`src/rtl/wb_pkg.sv`:
```
// Shared types for the register-file write port: the writeback entry and the zero-register index.
package wb_pkg;

    localparam logic [4:0] XZR_IDX = 5'd31;

    typedef struct packed {
        logic [4:0]  rd;
        logic [63:0] data;
    } wb_entry_t;

    // True when a live entry targets the queried register; XZR never reports a hit.
    function automatic logic wb_hit(input logic [4:0] rs, input logic vld, input wb_entry_t e);
        return vld && (e.rd == rs) && (rs != XZR_IDX);
    endfunction

endpackage

```
`src/rtl/wb_fifo.sv`:
```
// Purpose: DEPTH-entry writeback FIFO exposing every slot and its valid bit for hazard compares.
// Latency: push visible at head the cycle after the push edge; pop frees the slot on the same edge.
// Backpressure: none internally; the caller must not push when full or pop when empty.
module wb_fifo
    import wb_pkg::*;
#(
    parameter int DEPTH = 2,
    localparam int PW   = $clog2(DEPTH),
    localparam int CW   = PW + 1
) (
    input  logic                        clk,
    input  logic                        reset,
    input  logic                        push,
    input  wb_entry_t                   push_dat,
    input  logic                        pop,
    output wb_entry_t                   head_dat,
    output logic                        full,
    output logic                        empty,
    output logic [CW-1:0]               count,
    output logic [PW-1:0]               head_ptr,
    output wb_entry_t [DEPTH-1:0]       entries,
    output logic [DEPTH-1:0]            entry_vld
);

    wb_entry_t [DEPTH-1:0] mem_q, mem_d;
    logic [PW-1:0]         wr_ptr_q, wr_ptr_d;
    logic [PW-1:0]         rd_ptr_q, rd_ptr_d;
    logic [CW-1:0]         count_q, count_d;

    always_comb begin
        mem_d    = mem_q;
        wr_ptr_d = wr_ptr_q;
        rd_ptr_d = rd_ptr_q;
        count_d  = count_q;
        if (push) begin
            mem_d[wr_ptr_q] = push_dat;
            wr_ptr_d        = wr_ptr_q + PW'(1);
        end
        if (pop) begin
            rd_ptr_d = rd_ptr_q + PW'(1);
        end
        case ({push, pop})
            2'b10:   count_d = count_q + CW'(1);
            2'b01:   count_d = count_q - CW'(1);
            default: count_d = count_q;
        endcase
    end

    always_ff @(posedge clk) begin
        if (!reset) begin
            mem_q    <= '0;
            wr_ptr_q <= '0;
            rd_ptr_q <= '0;
            count_q  <= '0;
        end else begin
            mem_q    <= mem_d;
            wr_ptr_q <= wr_ptr_d;
            rd_ptr_q <= rd_ptr_d;
            count_q  <= count_d;
        end
    end

    // A slot is live when its distance from the head is below the occupancy.
    always_comb begin
        entry_vld = '0;
        for (int i = 0; i < DEPTH; i++) begin
            entry_vld[i] = ({1'b0, PW'(PW'(i) - rd_ptr_q)} < count_q);
        end
    end

    assign head_dat = mem_q[rd_ptr_q];
    assign entries  = mem_q;
    assign head_ptr = rd_ptr_q;
    assign count    = count_q;
    assign empty    = (count_q == '0);
    assign full     = (count_q == CW'(DEPTH));

endmodule

```
`src/rtl/wb_write_port.sv`:
```
// Purpose: register-file write driver; queues writebacks, retires one per cycle, flags pending hazards (WB_BYPASS_EN adds forwarding).
// Latency: accept into an empty queue with hold low -> RegWrite high the next cycle.
// Backpressure: in_ready low while the queue holds DEPTH entries, even if it pops that cycle.
module wb_write_port
    import wb_pkg::*;
#(
    parameter int DEPTH = 2
) (
    input  logic        clk,
    input  logic        reset,
    input  logic        in_valid,
    output logic        in_ready,
    input  logic        in_regwrite,
    input  logic [4:0]  in_rd,
    input  logic [63:0] in_data,
    input  logic        hold,
    input  logic [4:0]  rs1,
    input  logic [4:0]  rs2,
    output logic        rs1_busy,
    output logic        rs2_busy,
    output logic        fwd1_valid,
    output logic [63:0] fwd1_data,
    output logic        fwd2_valid,
    output logic [63:0] fwd2_data,
    output logic        RegWrite,
    output logic [4:0]  WriteRegister,
    output logic [63:0] WriteData
);

    localparam int PW = $clog2(DEPTH);
    localparam int CW = PW + 1;

    wb_entry_t             in_ent;
    wb_entry_t             head_dat;
    wb_entry_t [DEPTH-1:0] entries;
    logic [DEPTH-1:0]      entry_vld;
    logic [CW-1:0]         fifo_count;
    logic [PW-1:0]         head_ptr;
    logic                  fifo_full;
    logic                  fifo_empty;

    logic accept_vld;
    logic keep_vld;
    logic pop_vld;
    logic direct_vld;
    logic push_vld;

    wb_entry_t out_q, out_d;
    logic      out_vld_q, out_vld_d;

    assign in_ent     = '{rd: in_rd, data: in_data};
    assign in_ready   = (fifo_count < CW'(DEPTH));
    assign accept_vld = in_valid & in_ready;
    assign keep_vld   = accept_vld & in_regwrite & (in_rd != XZR_IDX);
    assign pop_vld    = ~hold & ~fifo_empty;
    // An empty queue with retirement enabled hands the request straight to the output stage.
    assign direct_vld = ~hold & fifo_empty & keep_vld;
    assign push_vld   = keep_vld & ~direct_vld;

    wb_fifo #(.DEPTH(DEPTH)) u_fifo (
        .clk       (clk),
        .reset     (reset),
        .push      (push_vld),
        .push_dat  (in_ent),
        .pop       (pop_vld),
        .head_dat  (head_dat),
        .full      (fifo_full),
        .empty     (fifo_empty),
        .count     (fifo_count),
        .head_ptr  (head_ptr),
        .entries   (entries),
        .entry_vld (entry_vld)
    );

    always_comb begin
        out_vld_d = 1'b0;
        out_d     = out_q;
        if (pop_vld) begin
            out_vld_d = 1'b1;
            out_d     = head_dat;
        end else if (direct_vld) begin
            out_vld_d = 1'b1;
            out_d     = in_ent;
        end
    end

    always_ff @(posedge clk) begin
        if (!reset) begin
            out_vld_q <= 1'b0;
            out_q     <= '0;
        end else begin
            out_vld_q <= out_vld_d;
            out_q     <= out_d;
        end
    end

    assign RegWrite      = out_vld_q;
    assign WriteRegister = out_q.rd;
    assign WriteData     = out_q.data;

    // The output stage counts as pending until the edge that commits it.
    always_comb begin
        rs1_busy = wb_hit(rs1, out_vld_q, out_q);
        rs2_busy = wb_hit(rs2, out_vld_q, out_q);
        for (int i = 0; i < DEPTH; i++) begin
            rs1_busy = rs1_busy | wb_hit(rs1, entry_vld[i], entries[i]);
            rs2_busy = rs2_busy | wb_hit(rs2, entry_vld[i], entries[i]);
        end
    end

`ifdef WB_BYPASS_EN
    logic unused_bypass;
    assign unused_bypass = fifo_full;

    // Walk oldest to youngest so the last match left standing is the youngest value.
    always_comb begin
        fwd1_data = 64'h0;
        fwd2_data = 64'h0;
        if (wb_hit(rs1, out_vld_q, out_q)) fwd1_data = out_q.data;
        if (wb_hit(rs2, out_vld_q, out_q)) fwd2_data = out_q.data;
        for (int k = 0; k < DEPTH; k++) begin
            if (wb_hit(rs1, entry_vld[head_ptr + PW'(k)], entries[head_ptr + PW'(k)]))
                fwd1_data = entries[head_ptr + PW'(k)].data;
            if (wb_hit(rs2, entry_vld[head_ptr + PW'(k)], entries[head_ptr + PW'(k)]))
                fwd2_data = entries[head_ptr + PW'(k)].data;
        end
    end

    assign fwd1_valid = rs1_busy;
    assign fwd2_valid = rs2_busy;
`else
    logic unused_bypass;
    assign unused_bypass = ^{fifo_full, head_ptr, entries};

    assign fwd1_valid = 1'b0;
    assign fwd1_data  = 64'h0;
    assign fwd2_valid = 1'b0;
    assign fwd2_data  = 64'h0;
`endif

endmodule
```
`config.mk`:
```
export PLATFORM = ihp-sg13g2
export DESIGN_NAME = wb_write_port
export DESIGN_NICKNAME = d
export VERILOG_FILES = /design/src/rtl/wb_pkg.sv /design/src/rtl/wb_fifo.sv /design/src/rtl/wb_write_port.sv
export SDC_FILE = /design/constraint.sdc
export NUM_CORES = 1
export LEC_CHECK = 0
export ABC_AREA = 1
export BUFFER_PORTS_ARGS = -buffer_cell sg13g2_buf_4
export CAP_MARGIN = 15
export CORE_ASPECT_RATIO = 1.25
export CORE_MARGIN = 25
export CORE_UTILIZATION = 56
export DETAILED_ROUTE_END_ITERATION = 10
export PLACE_DENSITY = 0.82
export SETUP_SLACK_MARGIN = 0.02
export SLEW_MARGIN = 30
export SYNTH_ARGS = -nofsm -noshare
export SYNTH_HDL_FRONTEND = slang
export SYNTH_SLANG_ARGS = --single-unit
```
`constraint.sdc`:
```
create_clock -name clk -period 1.35 [get_ports clk]
set_clock_uncertainty 0.05 [all_clocks]
set_input_delay 0.27 -clock clk [delete_from_list [all_inputs] [get_ports clk]]
set_output_delay 0.27 -clock clk [all_outputs]
set_load 0.1 [all_outputs]
```
**Word level (Yosys, flattened, before mapping)**

Cells that the tools add are included.

- Add/subtract/negate cells: 6
- Order comparisons: 6
- Equal/unequal tests: 11
- Mux-type cells: 10
- Bitwise logic cells: 14
- Reduce and logical (&&, ||, !) cells: 16

Operators with widths:

| operator | count |
|---|---|
| $mux 69 | 5 |
| $bwmux 138 | 1 |
| $demux 69 s1 | 1 |
| $eq 5x5->1 | 6 |
| $ne 5x5->1 const B | 3 |
| $logic_and 1x1->1 | 13 |
| $and 1x1->1 | 7 |
| $lt 1x2->1 | 2 |
| $lt 1x2->1 const B | 2 |
| $or 1x1->1 | 4 |
| $pmux 2 s2 | 1 |
| $reduce_bool 2->1 | 2 |
| $not 1->1 | 3 |
| $add 1x1->1 const B | 2 |
| $add 2x1->2 const B | 1 |
| $eq 2x1->1 const B | 1 |
| $eq 2x2->1 const B | 1 |
| $logic_not 2->1 | 1 |
| $lt 2x2->1 const B | 1 |
| $mux 1 | 2 |
| $sub 1x1->1 const A | 2 |
| $sub 2x1->2 const B | 1 |
| $ge 1x1->1 const B | 1 |

- Register bits after elaboration: 212
- Input bits: 84
- Output and inout bits: 203
- Word-level logic and storage cells: 73

**Depth between registers and ports, before layout**

Gate-level depths: netlist of the first run.

- Word-level depth: 9
- Mapped depth: 11
- Depth with buffers taken out: 9

**Hierarchy**

From an unflattened synthesis of the first run, not the netlist that was laid out.

- Cells, all modules: 1487
- Area total of the unflattened synthesis: 22935.8 um^2

Modules (own cells, without submodules):

| module | instances | cells an instance | area an instance (um^2) | seq. area each (um^2) |
|---|---|---|---|---|
| wb_fifo | 1 | 639 | 12573.8 | 6956.4 |
| wb_write_port | 1 | 848 | 10362.0 | 3429.2 |

**Least setup slack after synthesis of the first run**

Ideal clock, no wire load.

- Kind: reg2out
- From: register out_q (netlist bit WriteRegister[1])
- To: output port rs2_busy
- Arrival time: 1530 ps
- Required time: 1030 ps
- Setup slack: -500 ps
- Cell stages (with the launch flop): 8
- Path buffers: 0
- Cell sequence: dfrbpq_1 -> inv_1 -> nand2_1 -> o21ai_1 -> nor2_1 -> nand3_1 -> nor2b_1 -> nor2_1

- Longest elaborated chain between the ends: 5

RTL lines:

| element | line | source |
|---|---|---|
| start, declared | wb_write_port.sv:48 | `wb_entry_t out_q, out_d;` |
| start signal, assigned | wb_write_port.sv:93 | `out_q <= out_d;` |
| $eq 5x5->1 | wb_pkg.sv:13 | `return vld && (e.rd == rs) && (rs != XZR_IDX);` |
| $logic_and 1x1->1 (2 in a row) | wb_pkg.sv:13 |  |
| $or 1x1->1 (2 in a row) | wb_write_port.sv:107 | `rs2_busy = rs2_busy \| wb_hit(rs2, entry_vld[i], entries[i]);` |
| end, declared | wb_write_port.sv:20 | `output logic rs2_busy,` |

Every way passes these cells.

**Worst setup path after layout of the first run**

- From: register u_fifo.mem_q (netlist bit u_fifo.entries[64])
- To: output port rs1_busy

- Longest elaborated chain between the ends: 5

RTL lines:

| element | line | source |
|---|---|---|
| start, declared | wb_fifo.sv:25 | `wb_entry_t [DEPTH-1:0] mem_q, mem_d;` |
| start signal, assigned | wb_fifo.sv:56 | `mem_q <= mem_d;` |
| $eq 5x5->1 | wb_pkg.sv:13 |  |
| $logic_and 1x1->1 (2 in a row) | wb_pkg.sv:13 |  |
| $or 1x1->1 (2 in a row) | wb_write_port.sv:106 | `rs1_busy = rs1_busy \| wb_hit(rs1, entry_vld[i], entries[i]);` |
| end, declared | wb_write_port.sv:19 | `output logic rs1_busy,` |

Every way passes these cells.

==> results.ini, run 1 <==
[sta]
drv_slew = 0
layout_worst_path_cycle_share = 1.048
hold_ws_ns = 0.1042
finalCriticalPeriod_ns = 1.415
slew_headroom = 0.9255
hold_viol = 0
setup_ws_ns = -0.06543
rsz0062_at_grt = true
max_freq_ghz = 0.7065
worst_pin_slew_ns = 0.1868
setup_violations = 2
fanout_violations = 0

[pwr]
power_uw = 17400
p_leak_uw = 0.8427
p_per_area_mw_per_mm2 = 582.6
peakVddDrop_mv = 7.380

[clock_tree]
cts_tree = built
cts_max_level = 2
cts_num_sinks = 212
clk_latency_ns = 0.30
cts-root-buf = buf_8
cts_buffers = 32
cts_hold_buf = 0
path_clk_slew_ns = 0.03
cts_buffer_depth = 3

[cells_and_area]
finalNonFillerCells = 2332
layout.core_utilization = 0.7421
final_area_mm2 = 0.02987
syn2layout_area_growth_pct = 29.79
final_layout_size_suffix_gt1_frac = 0.1582
n_antenna_cell = 0
fin_nets = 2416
fillCellCount = 1920

[detailed_routing]
avgRoutedWirePerCell_um = 21.08
dr.pass1.iters = 4
wl_um = 49160
drtIter0Drc = 712
drc_errors = 0
ant_nets = 0
via_count = 11580
vias_per_cell = 4.964

[worst_setup_path]
rr_worst_depth = 10
crit_arrival_ns = 1.10
reg2reg_from = u_fifo.count[1]$_SDFFE_PN0P_
startpoint_type = register
crit_start = u_fifo.entries[64]$_SDFFE_PN0P_
r2r-end = u_fifo.entries[96]$_SDFFE_PN0P_
ff2ff_setup_slack_ns = 0.09
cp_max_fo = 3
crit_path_end = rs1_busy
critPathKind = reg2out
crit_path_end_kind = output port
cp.required_ns = 1.03

[place]
portBuffers = 156
postPlaceCellArea_mm2 = 0.02784
place.gp.congestion = 0.5853
placedCellCount = 2274
dpl.hpwl_um = 38970

[hold_path]
min_path_cells = 3
hold_class = in2reg

[global_route]
antenna_found_initial = 0
grt_max_degree = 9
grt_first_pass_wirelength_um = 75600
grt_pass1_vias = 11380
grt.total_usage = 0.09820
gr-total-overflow = 0

[die]
die_x_um = 231.3
rows = 59
coreArea_mm2 = 0.04025
taps = 0
start_util = 0.5718
ios = 287
die_h_um = 276.7
dieArea_mm2 = 0.06399

[outcome]
status = complete, but fails checks
violations = setup timing

[synth]
yosysSeqAreaShare = 0.4513
synth_seq_cells = 212
synth_area_leader_cell = dfrbpq_1
synth_ff_type = dfrbpq_1
netlist_top_cells_count = nor2_1 (432), nand2_1 (377), dfrbpq_1 (212)
syn-instance-count = 1820
yosysWarnings = 1
synth_area_leaders = dfrbpq_1 (45%), nor2_1 (14%), nand2_1 (12%), a21oi_1 (5.6%), buf_1 (5.1%)
synthesis.area_mm2 = 0.02301
synth.distinct_cells = 26
yosysTopAreaCellShare = 0.4513
yosysMostFrequentCell = nor2_1
syn_avg_cell_area_um2 = 12.64

[flow_run]
drv_cap = 0

-- power by group --
group	switching [uW]	internal, uW	total (uW)
clock	1840	3270	5120
sequential	115	8990	9100
combinational	2300	886	3180
-- final cells by class --
class	count	area (um2)	share of cell area
sequential	212	10420	0.3488
multi-input combinational	1213	9820	0.3288
timing repair buffer	380	4893	0.1638
tie	342	2482	0.08310
clock buffer	33	1388	0.04647
inverter	151	856.4	0.02867
clock inverter	1	10.89	0.0003645
-- through the flow --
stage	TNS (ns)	setup slack, ns
after floorplan	0	0.01929
after global placement	-0.8315	-0.03254
after detailed placement	-3.482	-0.07813
after CTS	-0.08084	-0.04239
after global routing	-0.3067	-0.1321
final	-0.1153	-0.06543
-- logic make-up after synthesis --
kind of cell,count (synthesis),synth area share
and+or+nand+nor,1041,0.3474
buffers and inverters,393,0.1276
DFF,212,0.4513
AOI/OAI and AO/OA,151,0.05976
xor gates and xnor gates,21,0.01325
other,2,0.0006307
-- layout by cell type, fill, tap and decap left out, types with 12 or more instances in the layout --
master,netlist,final
buf_1,163,115
nand2b_1,69,69
nand2_2,3,21
xor2_1,12,12
tielo,1,130
nor2b_1,75,73
dfrbpq_2,0,18
dfrbpq_1,212,194
nand2_1,377,359
nor2_2,0,14
inv_1,148,142
tiehi,1,212
nor2_1,432,418
buf_2,53,37
buf_8,3,37
buf_4,22,192
a21oi_1,142,141
nand3_1,74,74
buf_16,1,32
-- metal layers --
| layer | routed length [um] | global-route usage | share of wire |
|---|---|---|---|
| Metal5 | 0 | 0 | 0 |
| Metal2 | 26310 | 0.2522 | 0.54 |
| Metal3 | 21080 | 0.1490 | 0.43 |
| Metal4 | 1765 | 0.002909 | 0.036 |
-- sequential cells by signal, summed over array words and instances, names as in the netlist --
signal and count:
RegWrite 1, u_fifo.wr_ptr_q 1, u_fifo.count 2, WriteData 64, u_fifo.entries 138, u_fifo.head_ptr 1
WriteRegister 5
-- critical path, stage by stage (launching register included) --
cell and delay, ns:
dfrbpq_2 0.19, buf_1 0.08, xor2_1 0.11, nor3_2 0.07
nand2_1 0.07, nor2b_2 0.09, nor2_2 0.06, buf_8 0.11
-- repair_timing --
action,4_1_cts,5_1_grt
setup buffers,12,13
pin swaps,15,20
gates resized for setup,25,72
hold endpoints to repair,0,0
endpoints found under the setup margin,5,134
-- worst min path at each step --
stage	from	end	slack, ns
2_1_floorplan	u_fifo.wr_ptr_q$_SDFFE_PN0P_	u_fifo.wr_ptr_q$_SDFFE_PN0P_	0.24
3_3_place_gp	u_fifo.wr_ptr_q$_SDFFE_PN0P_	u_fifo.wr_ptr_q$_SDFFE_PN0P_	0.26
3_5_place_dp	u_fifo.wr_ptr_q$_SDFFE_PN0P_	u_fifo.wr_ptr_q$_SDFFE_PN0P_	0.27
4_1_cts	in_data[8]	u_fifo.entries[77]$_SDFFE_PN0P_	0.09
5_1_grt	in_data[59]	u_fifo.entries[59]$_SDFFE_PN0P_	0.08
6_report	in_data[57]	u_fifo.entries[57]$_SDFFE_PN0P_	0.10
(Power assumes the default switching activity.)
==> run 2: changes to the inputs <==
- CORE_UTILIZATION: 56 -> 25
- PLACE_DENSITY: 0.82 -> not set
==> run 2 against run 1 <==
  * Core utilization fell by 41 points
  * Wire length is 1.9% higher
  * The flow still finishes with violations (setup timing)
  * Non-clock buffer count increased by 12
  * Sequential power about the same
  * Critical endpoint unchanged
  * Largest power group unchanged
  * Maximum frequency grew 4.4%
==> results.ini, run 2 (synthesis gave the netlist of run 1 again) <==
[clock_tree]
cts_tree = built
path_clk_slew_ns = 0.02  ; about the same
cts-root-buf = buf_16
cts_num_sinks = 212  ; unchanged
cts_buffers = 32  ; unchanged
cts_buffer_depth = 3  ; unchanged
cts_max_level = 2  ; unchanged
cts_hold_buf = 0  ; unchanged
clk_latency_ns = 0.26  ; -0.04 ns

[cells_and_area]
multi_input_area_mm2 = 0.009785  ; -0.35%
final_layout_size_suffix_gt1_frac = 0.1647  ; +0.006442
layout_commonest_cell = nor2_1
fillCellCount = 6145  ; +220%
syn2layout_area_growth_pct = 33.10
final_cell_mix = nor2_1 (427), nand2_1 (362), tiehi (212), dfrbpq_1 (195), buf_4 (193)
fin_nets = 2428  ; +0.50%
regArea_mm2 = 0.01042  ; about the same
largest_reg_flops = 138  ; unchanged
n_antenna_cell = 0  ; unchanged

[global_route]
antenna_found_initial = 0  ; unchanged
grt_max_degree = 9  ; unchanged
grt_pass1_vias = 11140  ; -2.1%
grt.total_usage = 0.05157  ; -0.04663
grt_first_pass_wirelength_um = 75720  ; +0.16%
gr-total-overflow = 0  ; unchanged

[worst_setup_path]
cp.required_ns = 1.03  ; about the same
startpoint_type = register
cp_max_fo = 5  ; +2
crit_path_end_kind = output port
crit_arrival_ns = 1.04  ; -0.06 ns
critPathKind = reg2out

[detailed_routing]
ant_nets = 0  ; unchanged
drtIter0Drc = 374  ; -47%
drc_errors = 0  ; unchanged
dr.pass1.iters = 4  ; unchanged
wl_um = 50090  ; +1.9%
vias_per_cell = 4.577  ; -7.8%
via_count = 10730  ; -7.3%
avgRoutedWirePerCell_um = 21.37  ; +1.4%

[die]
dieArea_mm2 = 0.1251  ; +95%
die_h_um = 389.2  ; +41%
start_util = 0.2527  ; -0.3191
coreArea_mm2 = 0.09108  ; +130%
taps = 0  ; unchanged
rows = 89  ; +51%
ios = 287  ; unchanged
die_x_um = 321.4  ; +39%

[sta]
drv_slew = 0  ; unchanged
setup_violations = 2  ; unchanged
max_freq_ghz = 0.7376  ; +4.4%
slew_headroom = 0.9116  ; -0.01393
finalCriticalPeriod_ns = 1.356  ; -0.05971 ns
rsz0062_at_grt = true
setup_ws_ns = -0.005718  ; +0.05971 ns
worst_pin_slew_ns = 0.2218  ; +0.03494 ns
layout_worst_path_cycle_share = 1.004  ; -0.04423
fanout_violations = 0  ; unchanged
hold_viol = 0  ; unchanged

[outcome]
status = complete, but fails checks
violations = setup timing

[pwr]
p_leak_uw = 3.929  ; +370%
pwr-share-seq = 0.508  ; -0.015
p_int_uw = 13550  ; +3.1%
clkPwrFrac = 0.309  ; +0.015
peakVddDrop_mv = 16.94  ; +130%
p_per_area_mw_per_mm2 = 584.7  ; +0.37%
power_switching_uw = 4359  ; +2.5%
power_uw = 17910  ; +2.9%
combPwrFrac = 0.183  ; about the same
switching_share = 0.2433  ; -0.001082

[place]
place.gp.congestion = 0.5518  ; -5.7%
portBuffers = 156  ; unchanged
dpl.hpwl_um = 40500  ; +3.9%
dp_slack_ns = -0.07625  ; +0.001878 ns

[flow_run]
drv_cap = 0  ; unchanged

[hold_path]
hold_class = in2reg

==> run 2: changes by cell type in the layout (fill, tap and decap cells not counted), moves of 2 or more <==
cell     before  now
buf_2        37   41
inv_2         6    4
nor2_1      418  427
buf_8        37   47
nand2_1     359  362
nor2_2       14    5
buf_1       115   98
nand2_2      21   18
buf_16       32   46
==> run 2: final timing paths <==
check	start	endpoint	slack, ns	cells after the start
worst max-delay path	WriteRegister[1]$_SDFFE_PN0P_	rs1_busy	-0.006	9
worst min register to register	u_fifo.wr_ptr_q$_SDFFE_PN0P_	u_fifo.wr_ptr_q$_SDFFE_PN0P_	0.27	2
worst min-delay path	in_data[44]	u_fifo.entries[113]$_SDFFE_PN0P_	0.15	3
worst max register to register	u_fifo.count[1]$_SDFFE_PN0P_	u_fifo.entries[36]$_SDFFE_PN0P_	0.10	12
==> run 2: area by class of cell <==
| type | count | share of cell area |
|---|---|---|
| clock buffer | 33 | 0.04887 |
| inverter | 151 | 0.02802 |
| tie | 342 | 0.08103 |
| timing repair buffer | 392 | 0.1823 |
| clock inverter | 1 | 0.0003554 |
| multi-input combinational | 1213 | 0.3194 |
| sequential | 212 | 0.3400 |
==> run 2: repair_timing <==
| action | CTS | global route |
|---|---|---|
| pin swaps | 9 | 13 |
| endpoints found under the setup margin | 4 | 78 |
| setup buffers | 9 | 8 |
| resized for setup | 22 | 66 |
==> run 2: critical path: stages (launching register included) <==
cell	delay, ns
dfrbpq_2	0.19
inv_4	0.04
buf_1	0.07
o21ai_1	0.06
nor2_1	0.06
nand3_1	0.08
nand2_1	0.06
nor2b_1	0.04
nor2_2	0.07
buf_8	0.12
==> run 2: stage by stage <==
stage / hold slack (ns) / instances / area [um2] / util / setup TNS (ns)
floorplan: 0.2376 / 2160 / 25510 / - / 0
global placement: 0.2760 / 2293 / 28440 / 0.3123 / -1.348
detailed placement: 0.2678 / 2293 / 28440 / 0.3123 / -0.9561
CTS: 0.1037 / 2336 / 30080 / 0.3303 / -0.08423
global route: 0.09480 / 2344 / 30630 / 0.3363 / -0.3126
finish: 0.1514 / 2344 / 30630 / 0.3363 / -0.009191
==> run 2: power by group through the flow <==
stage / clock network, uW / registers, uW / logic, uW
floorplan: 0 / 9760 / 1760
global placement: 0 / 9160 / 3170
detailed placement: 0 / 9160 / 3180
CTS: 5680 / 9100 / 3200
global route: 5940 / 9120 / 3550
finish: 5530 / 9100 / 3280
==> run 2: per-layer routing <==
| metal | wire length (um) | vias up | global-route usage |
|---|---|---|---|
| Metal5 | 0 | - | 0 |
| Metal2 | 25640 | 4418 | 0.1162 |
| Metal1 | - | 6269 | - |
| Metal4 | 215 | 0 | 0 |
| Metal3 | 24240 | 42 | 0.09191 |
==> run 3: changes to the inputs <==
- SYNTH_HIERARCHICAL: not set -> 1
==> run 3 against run 2 <==
  * Wire length rose by 3.5%
  * The flow still finishes with violations (setup timing)
  * Clock power about the same
  * Critical path type unchanged
  * Final cell count down 12%
  * Register-to-register slack got worse by 0.18 ns
  * Critical path depth up 2
  * Synthesized cell count fell by 18%
  * Area after synthesis down 0.37%
==> results.ini, run 3 <==
[cells_and_area]
fin_nets = 2155  ; -11%
regArea_mm2 = 0.01040  ; -0.14%
fillCellCount = 5781  ; -5.9%
final_layout_size_suffix_gt1_frac = 0.2617  ; +0.09703
multi_input_area_mm2 = 0.009056  ; -7.5%
layout_commonest_cell = tiehi
largest_reg_flops = 138  ; unchanged
syn2layout_area_growth_pct = 41.04
final_cell_mix = tiehi (212), dfrbpq_1 (203), buf_4 (161), inv_1 (155), a21oi_1 (150)
n_antenna_cell = 0  ; unchanged

[pwr]
power_switching_uw = 8464  ; +94%
p_int_uw = 17850  ; +32%
switching_share = 0.3216  ; +0.07828
p_leak_uw = 3.945  ; +0.40%
pwr-share-seq = 0.401  ; -0.107
combPwrFrac = 0.389  ; +0.206
p_per_area_mw_per_mm2 = 813.8  ; +39%
clkPwrFrac = 0.210  ; -0.099
peakVddDrop_mv = 14.14  ; -17%

[die]
dieArea_mm2 = 0.1247  ; -0.32%
start_util = 0.2522  ; -0.0004892
coreArea_mm2 = 0.09091  ; -0.18%
taps = 0  ; unchanged
ios = 287  ; unchanged
rows = 89  ; unchanged
die_x_um = 320.9  ; -0.16%
die_h_um = 388.6  ; -0.16%

[detailed_routing]
via_count = 10420  ; -2.9%
dr.max_layer_used = Metal4
avgRoutedWirePerCell_um = 25.03  ; +17%
wl_metal2_um = 26970  ; +5.2%
ant_nets = 0  ; unchanged
drtIter0Drc = 464  ; +24%
wl_um = 51840  ; +3.5%
metal3WireLength_um = 24380  ; +0.61%
drc_errors = 0  ; unchanged
dr.pass1.iters = 4  ; unchanged
vias_per_cell = 5.029  ; +9.9%
wl_metal4_um = 483  ; +120%

[place]
dp_slack_ns = -0.1481  ; -0.07180 ns
place.gp.congestion = 0.5872  ; +6.4%
dpl.hpwl_um = 40880  ; +0.92%
portBuffers = 156  ; unchanged

[clock_tree]
cts_hold_buf = 0  ; unchanged
clk_latency_ns = 0.26  ; about the same
cts_num_sinks = 212  ; unchanged
path_clk_slew_ns = 0.03  ; about the same
cts_max_level = 2  ; unchanged
cts-root-buf = buf_16
cts_buffers = 32  ; unchanged
cts_buffer_depth = 3  ; unchanged
cts_tree = built

[sta]
fanout_violations = 0  ; unchanged
worst_pin_slew_ns = 0.2878  ; +0.06608 ns
slew_headroom = 0.8852  ; -0.02636
rsz0062_at_grt = true
setup-tns-final_ns = -6.089  ; -6.080 ns
setup_ws_ns = -0.1946  ; -0.1889 ns
setup_violations = 127  ; +125
max_freq_ghz = 0.6474  ; -12%
layout_worst_path_cycle_share = 1.144  ; +0.1399
drv_slew = 0  ; unchanged
hold_viol = 0  ; unchanged
finalCriticalPeriod_ns = 1.545  ; +0.1889 ns

[worst_setup_path]
rr_worst_depth = 14  ; +2
crit_arrival_ns = 1.22  ; +0.18 ns
startpoint_type = register
r2r-end = u_fifo/entries[123]$_SDFFE_PN0P_
crit_path_end_kind = output port
critPathKind = reg2out
crit_start = u_fifo/count[0]$_SDFFE_PN0P_
cp_max_fo = 3  ; -2
ff2ff_setup_slack_ns = -0.08  ; -0.18 ns
reg2reg_from = u_fifo/count[1]$_SDFFE_PN0P_
cp.required_ns = 1.03  ; about the same

[hold_path]
hold_class = in2reg
min_path_cells = 3  ; unchanged
whs_endpoint = u_fifo/entries[55]$_SDFFE_PN0P_
hp-start = in_data[55]

[synth]
syn_avg_cell_area_um2 = 15.43  ; +22%
yosysWarnings = 4  ; +3
syn-instance-count = 1486  ; -18%
synthesis.area_mm2 = 0.02293  ; -0.37%

[outcome]
violations = setup timing
status = complete, but fails checks

[global_route]
gr-total-overflow = 0  ; unchanged
grt_first_pass_wirelength_um = 76550  ; +1.1%
grt_pass1_vias = 10910  ; -2.0%
grt_max_degree = 9  ; unchanged
antenna_found_initial = 0  ; unchanged
grt.total_usage = 0.05278  ; +0.001212

[flow_run]
drv_cap = 0  ; unchanged

run 3: layout make-up:
type | instances | area share
Timing Repair Buffer | 443 | 0.2469
Inverter | 160 | 0.02800
Sequential cell | 212 | 0.3217
Multi-Input combinational cell | 880 | 0.2800
Tie cell | 342 | 0.07675
Clock buffer | 33 | 0.04629
Clock inverter | 1 | 0.0003366
run 3: what timing repair did:
action                                  in CTS  in global routing
pin swaps                                   15                 28
setup buffers                               49                 49
resized for setup                          162                126
endpoints found under the setup margin     196                213
run 3: per-stage QoR:
step	utilization	power, uW	area [um2]	std cells	hold slack, ns
after global placement	0.3033	19430	27580	1956	0.2668
after CTS	0.3410	25960	31000	2034	0.09229
after floorplan	-	17420	25460	1825	0.2548
after global routing	0.3557	27470	32340	2071	0.09386
final	0.3557	26320	32340	2071	0.1475
after detailed placement	0.3033	19510	27580	1956	0.2676
run 3: how the worst max path moves through the flow:
stage	end	slack, ns	cells past startpoint
after CTS	rs1_busy	-0.26	9
after global placement	WriteData[26]$_SDFFE_PN0P_	-0.15	6
final	rs1_busy	-0.19	11
after detailed placement	WriteData[46]$_SDFFE_PN0P_	-0.15	10
after global routing	rs2_busy	-0.33	10
after floorplan	rs1_busy	-0.03	11
run 3: worst max-delay path: stages (launching register included):
cell	delay, ns
dfrbpq_2	0.20
buf_1	0.08
a21o_2	0.13
inv_1	0.04
a21oi_1	0.06
nand2_1	0.07
nor2_1	0.06
nand2_1	0.05
nand2_1	0.05
nor2b_2	0.04
nor2b_2	0.06
buf_8	0.11
run 3: power by group through the flow:
stage	registers, uW	logic (uW)	clock network (uW)
5_1_grt	10700	10900	5920
6_report	10600	10200	5520
3_5_place_dp	10600	8870	0
2_1_floorplan	12900	4530	0
3_3_place_gp	10600	8820	0
4_1_cts	10600	9720	5670
run 3: metal layers:
| layer | vias to the layer above | GRT usage |
|---|---|---|
| Metal1 | 5673 | - |
| Metal2 | 4640 | 0.1239 |
| Metal3 | 103 | 0.09031 |
| Metal4 | 0 | 0 |
| Metal5 | - | 0 |
